===== src/rtl/de_buf_pkg.sv =====
// Shared types and default widths for the Decode/Execute pipeline buffer.
package de_buf_pkg;

  localparam int DEF_CTRL_W = 11;
  localparam int DEF_DATA_W = 16;
  localparam int DEF_ADDR_W = 3;
  localparam int DEF_FUNC_W = 3;

  // EMPTY: nothing held; ONE: main only; FULL: main and skid both hold a beat.
  typedef enum logic [1:0] {
    EMPTY = 2'd0,
    ONE   = 2'd1,
    FULL  = 2'd2
  } state_t;

  typedef struct packed {
    logic [DEF_CTRL_W-1:0] ctrl;
    logic [DEF_DATA_W-1:0] rd1;
    logic [DEF_DATA_W-1:0] rd2;
    logic [DEF_ADDR_W-1:0] waddr;
    logic [DEF_FUNC_W-1:0] func;
  } payload_t;

endpackage


===== src/rtl/de_buf_slot.sv =====
// One payload register of the buffer: load-enabled, asynchronously cleared.
module de_buf_slot #(
  parameter int W = 8
) (
  input  logic         clk,
  input  logic         rst,
  input  logic         load,
  input  logic [W-1:0] d,
  output logic [W-1:0] q
);

  always_ff @(posedge clk or posedge rst) begin
    if (rst) begin
      q <= '0;
    end else if (load) begin
      q <= d;
    end
  end

endmodule


===== src/rtl/de_pipe_buffer.sv =====
// Decode/Execute pipeline buffer: main slot drives Execute, skid slot absorbs
// one beat of backpressure so in_ready can come straight from a flop.
module de_pipe_buffer
  import de_buf_pkg::*;
#(
  parameter int CTRL_W = DEF_CTRL_W,
  parameter int DATA_W = DEF_DATA_W,
  parameter int ADDR_W = DEF_ADDR_W,
  parameter int FUNC_W = DEF_FUNC_W,
  parameter int CNT_W  = 16
) (
  input  logic              clk,
  input  logic              rst,
  input  logic              in_valid,
  output logic              in_ready,
  input  logic [CTRL_W-1:0] ctrl_in,
  input  logic [DATA_W-1:0] rd1_in,
  input  logic [DATA_W-1:0] rd2_in,
  input  logic [ADDR_W-1:0] waddr_in,
  input  logic [FUNC_W-1:0] func_in,
  input  logic              flush,
  output logic              out_valid,
  input  logic              out_ready,
  output logic [CTRL_W-1:0] ctrl_out,
  output logic [DATA_W-1:0] rd1_out,
  output logic [DATA_W-1:0] rd2_out,
  output logic [ADDR_W-1:0] waddr_out,
  output logic [FUNC_W-1:0] func_out,
  output logic [CNT_W-1:0]  stall_cnt
);

  localparam int PAY_W = CTRL_W + 2 * DATA_W + ADDR_W + FUNC_W;

  // Handshake: a beat moves on a rising edge when valid and ready are both
  // high in the cycle before it; valid never depends on ready on either side.

  state_t             state;
  state_t             state_nxt;
  logic               ready_q;
  logic               main_valid;
  logic               accept;
  logic               emit;
  logic               load_main;
  logic               load_skid;
  logic               main_from_skid;
  logic [PAY_W-1:0]   in_pay;
  logic [PAY_W-1:0]   main_d;
  logic [PAY_W-1:0]   main_pay;
  logic [PAY_W-1:0]   skid_pay;
  logic [CTRL_W-1:0]  main_ctrl;

  assign main_valid = (state != EMPTY);
  assign accept     = in_valid & ready_q;
  assign emit       = main_valid & out_ready;
  assign in_pay     = {ctrl_in, rd1_in, rd2_in, waddr_in, func_in};
  assign main_d     = main_from_skid ? skid_pay : in_pay;

  always_comb begin
    state_nxt      = state;
    load_main      = 1'b0;
    load_skid      = 1'b0;
    main_from_skid = 1'b0;
    if (flush) begin
      state_nxt = EMPTY;
    end else begin
      case (state)
        EMPTY: begin
          if (accept) begin
            state_nxt = ONE;
            load_main = 1'b1;
          end
        end
        ONE: begin
          if (accept && emit) begin
            load_main = 1'b1;
          end else if (accept) begin
            state_nxt = FULL;
            load_skid = 1'b1;
          end else if (emit) begin
            state_nxt = EMPTY;
          end
        end
        FULL: begin
          if (emit) begin
            state_nxt      = ONE;
            load_main      = 1'b1;
            main_from_skid = 1'b1;
          end
        end
        default: state_nxt = EMPTY;
      endcase
    end
  end

  // ready tracks the next state so it is already low in the first FULL cycle.
  always_ff @(posedge clk or posedge rst) begin
    if (rst) begin
      state   <= EMPTY;
      ready_q <= 1'b1;
    end else begin
      state   <= state_nxt;
      ready_q <= (state_nxt != FULL);
    end
  end

  always_ff @(posedge clk or posedge rst) begin
    if (rst) begin
      stall_cnt <= '0;
    end else if (main_valid && !out_ready && (stall_cnt != {CNT_W{1'b1}})) begin
      stall_cnt <= stall_cnt + CNT_W'(1);
    end
  end

  de_buf_slot #(.W(PAY_W)) u_main (
    .clk  (clk),
    .rst  (rst),
    .load (load_main),
    .d    (main_d),
    .q    (main_pay)
  );

  de_buf_slot #(.W(PAY_W)) u_skid (
    .clk  (clk),
    .rst  (rst),
    .load (load_skid),
    .d    (in_pay),
    .q    (skid_pay)
  );

  assign {main_ctrl, rd1_out, rd2_out, waddr_out, func_out} = main_pay;
  assign ctrl_out  = main_valid ? main_ctrl : '0;
  assign out_valid = main_valid;
  assign in_ready  = ready_q;

endmodule


===== config.mk =====
export PLATFORM = ihp-sg13g2
export DESIGN_NAME = de_pipe_buffer
export DESIGN_NICKNAME = d
export VERILOG_FILES = /design/src/rtl/de_buf_pkg.sv /design/src/rtl/de_buf_slot.sv /design/src/rtl/de_pipe_buffer.sv
export SDC_FILE = /design/constraint.sdc
export NUM_CORES = 1
export LEC_CHECK = 0
export ABC_AREA = 1
export BUFFER_PORTS_ARGS = -buffer_cell sg13g2_buf_2
export CAP_MARGIN = 20
export CORE_ASPECT_RATIO = 0.75
export CORE_MARGIN = 20
export CORE_UTILIZATION = 50
export CTS_CLUSTER_SIZE = 7
export DETAILED_ROUTE_END_ITERATION = 6
export PLACE_DENSITY_LB_ADDON = 0.12
export RECOVER_POWER = 50
export SLEW_MARGIN = 20
export SYNTH_ARGS = -nofsm -noshare
export SYNTH_HDL_FRONTEND = slang
export SYNTH_HIERARCHICAL = 1
export SYNTH_SLANG_ARGS = --single-unit

===== constraint.sdc =====
create_clock -name clk -period 1.6 [get_ports clk]
set_input_delay 0.24 -clock clk [delete_from_list [all_inputs] [get_ports clk]]
set_output_delay 0.24 -clock clk [all_outputs]
set_load 0.01 [all_outputs]

# Yosys cells after proc, flatten, opt, wreduce, memory -nomap -nowiden
# Cells that the tools add are included.
word_totals:
  regBits: 117
op_classes:
  n_addsub: 1
  n_eq_ne: 4
  muxes: 19
  bitwise_logic: 2
  reduce_logical: 6
ops:
  columns: ["cell", "n"]
  rows:
  - ["two-way mux 49 bit", 1]
  - ["adder 16 x 1 -> 16 bit, second input constant", 1]
  - ["!= test 16 bit, second input constant", 1]
  - ["two-way mux 2 bit", 6]
  - ["two-way mux 11 bit", 1]
  - ["two-way mux 1 bit", 9]
  - ["one-hot mux 2 bit (3 select lines)", 1]
  - ["logical AND 1 bit", 3]
  - ["one-hot mux 1 bit (3 select lines)", 1]
  - ["AND 1 bit", 2]
  - ["== test 2 x 1 -> 1 bit, second input constant", 1]
  - ["== test 2 bit, second input constant", 1]
  - ["zero test 2 bit", 1]
  - ["!= test 2 bit, second input constant", 1]
  - ["nonzero test 2 bit", 1]
  - ["zero test 1 bit", 1]

# Depth between registers and ports, before layout
logic_depth:
  word_depth: 8
  mapped_depth: 12
  ltp_nobuf: 11

# Cells and area by module
# The synthesis kept the hierarchy.
modules_own_cells:
  columns: ["module", "instances", "cells_each", "area_each_um2"]
  rows:
  - ["de_buf_slot", 2, 209, 3817.5]
  - ["de_pipe_buffer", 1, 204, 3011.9]

# Least setup slack after synthesis
# Ideal clock, no wire load.
synth_path:
  path_kind: "reg2reg"
  from: "register stall_cnt[0]"
  to: "register stall_cnt[0]"
  t_arrival_ns: 1.545
  required_time_ns: 1.481
  slack_ns: -0.064
  stages_incl_launch_ff: 12
  cell_sequence: "dfrbpq_1 nand2_2 nor3_2 nand4_1 nor3_2 nand3_1 nor3_2 nand3_1 nand2_2 buf_8 nand2_2 nand2_1"
synth_between:
  elab_chain_cells: 2
synth_lines:
  columns: ["item", "line", "rtl"]
  rows:
  - ["from (decl)", "de_pipe_buffer.sv:29", "output logic [CNT_W-1:0] stall_cnt"]
  - ["from (signal assigned)", "de_pipe_buffer.sv:110", "stall_cnt <= stall_cnt + CNT_W'(1);"]
  - ["branches (longest 2 deep; another with adder 16 x 1 -> 16 bit)", null, null]
# Parallel ways; which one is timed is not known.
# A chain may end at the register's enable or synchronous reset.

# Final worst setup path
layout_path:
  from: "register stall_cnt[0]"
  to: "register stall_cnt[6]"
# Same word-level chain as after synthesis.

==> summary.txt <==
vias = 4665
pins over their slew limit = 0
routed wire length = 21400 um
Syn Std Cell Area = 0.0106 mm^2
Hold Violations, Final = 0
instance count on the critical path = 11
fraction of layout cells with a size suffix above 1 = 27.4%
worst path required time = 1.84 ns
IO Pins = 121
relative slew slack = 90.2%
worst clock skew = 0.00796 ns
initial antenna violation count = 0
crit-path cells = nand2_2 > nor3_2 > nand4_1 > nor3_2 > nand3_1 > nor3_2 > nand3_1 > buf_2 > buf_8 > nand3_1 > nand2_1
syn nets = 676
hold path startpoint = flush
PortBufs = 120
Synth Area per Inst = 17.1 um^2
DRT iter0 DRCs = 151
outcome = complete, but fails checks
Peak supply drop = 9.27 mV
RSZ-0062 raised after global routing = yes
Setup CP Type = reg -> reg
max-fanout violation count = 1
CP Data Arrival Time = 1.80 ns
Worst path top cell family by delay = simple AND/OR/NAND/NOR gates
detailed placement HPWL = 15900 um
Setup WS pre-CTS = 0.0436 ns
drt wl/cell = 24.9 um
first-pass GRT wire length = 33700 um
Synth Register Bits = 117
LEAKAGE = 529 nW
Worst Tran Pin Value = 0.246 ns
Core ar. = 0.0203 mm^2
violated checks = fanout limit
CTS clock-pin slew for the worst setup and hold paths = 0.02 ns
sequential-to-total area share from yosys stat = 53.8%
Synth Instances = 622
CP endpoint kind = flip-flop
vias per inst = 5.44
Site Rows = 32
clock root cell = buf_8
worst skew pair latency = 0.37 ns
H-tree depth = 5
overall global routing resource usage = 8.40%
worst r2r path cells = 11
fin crit share = 97.5%
diode count = 0
Final nets = 903
Initial Util = 52.4%
CP peak stage delay = 0.20 ns
largest net degree at the start of global routing = 17
post-route core utilization = 66.1%
crit path launch = stall_cnt[0]
CTS tree = built
Die Ht = 166 um
# clock sinks = 117
synth warn = 5
CTS Buf Count = 49
die area = 0.0347 mm^2
worst hold path class = in -> reg
highest clock rate = 641 MHz
Startpoint Class = flip-flop
synthesis-to-finish area growth = 26.1%
Hold Path Cell Cnt = 2
Max-cap violations = 0
final setup vio count = 0
Synth cell types = 23
Final min period = 1.56 ns
crit-path max FO = 8
Critical-path top delay cell = dfrbpq_2
r2r startpoint = stall_cnt[0]
FILL cells = 1039
Final GP Congestion = 0.517
die width = 209 um
CTS max path bufs = 3
fin cells = 858
dpl cells = 785
CP bufs+invs = 2
Antenna Nets Post-Route = 0
drc violations = 0
# Taps = 0
Pre-Repair DR Iteration Count = 4
final setup margin = 0.0402 ns
Cell Pwr Density = 759 mW/mm^2
global route total overflow = 0
number of global-route vias before repair = 5088
final cells by class:
| type | count | area, um^2 | area share (%) |
|---|---|---|---|
| clock inverter | 11 | 59.9 | 0.446 |
| sequential | 117 | 5740 | 42.7 |
| inverter | 21 | 140 | 1.04 |
| timing repair buffer | 208 | 1780 | 13.2 |
| clock buffer | 49 | 1500 | 11.2 |
| multi-input combinational | 452 | 4210 | 31.3 |
sequential cells by signal, summed over array words and instances, names as in the netlist:
name	cells
u_skid/q	49
in_ready	1
state	2
u_main/q	49
stall_cnt	16
layer usage:
metal	GRT usage, %	wire (um)	vias up
Metal1	-	-	2505
Metal2	20.0	11500	2123
Metal3	14.1	9730	37
Metal4	0	174	0
Metal5	0	0	-
layout by cell type (no fill, tap or decap), drive strengths merged:
cell	n
nand2b	2
xnor2	4
inv	32
dfrbpq	117
nor3	5
buf	257
nand3b	1
xor2	3
mux2	49
nor2	11
o21ai	3
a21oi	7
nand4	1
nand2	332
nand3	17
nor2b	17
final timing paths:
| check | slack (ns) | end |
|---|---|---|
| worst max-delay path | 0.04 | stall_cnt[6] |
| worst min-delay path | 0.03 | state[0] |
| worst max register to register | 0.04 | stall_cnt[6] |
| worst min register to register | 0.28 | u_main/q[0] |
| max in group asynchronous | 0.73 | u_skid/q[28] |
| min in group asynchronous | 0.24 | stall_cnt[3] |
what timing repair did:
| item | CTS | global route |
|---|---|---|
| gates resized for setup | 0 | 15 |
| hold buffers | 0 | 0 |
| setup buffers | 0 | 14 |
| endpoints found under the setup margin | 0 | 27 |
report_power, final:
| group | switching [W] | internal [W] | total [W] |
|---|---|---|---|
| registers | 0.000224 | 0.00481 | 0.00504 |
| logic | 0.000529 | 0.000468 | 0.000996 |
| clock network | 0.00118 | 0.00298 | 0.00416 |
logic make-up (layout without fill, tap and decap cells):
family	after synthesis	count (layout)	synth area share [%]
and+or+nand+nor	386	386	29.1
DFF	117	117	53.8
buffers and inverters	53	289	6.94
muxes	49	49	8.35
AOI/OAI and AO/OA	10	10	0.852
xor gates and xnor gates	7	7	0.954
cells in the mapped netlist, drive strengths merged:
cell type / instances / area [um^2]
nor2: 11 / 79.8
nor3: 5 / 67.1
buf: 32 / 599
o21ai: 3 / 27.2
nand3b: 1 / 12.7
xnor2: 4 / 58.1
a21oi: 7 / 63.5
nand3: 17 / 154
inv: 21 / 140
dfrbpq: 117 / 5730
nand2b: 2 / 18.1
nand2: 332 / 2600
xor2: 3 / 43.5
nand4: 1 / 10.9
nor2b: 17 / 154
mux2: 49 / 889
stage by stage:
stage	TNS, ns	power (W)	cell area [um^2]	hold slack, ns
CTS	0	0.0102	13300	0.0120
detailed placement	0	0.00607	11800	0.277
finish	0	0.0102	13400	0.0311
global placement	0	0.00602	11800	0.274
global route	-1.89	0.0105	13400	0.0104
floorplan	-0.155	0.00564	10700	0.263
Power figures use the tool's default switching activity.
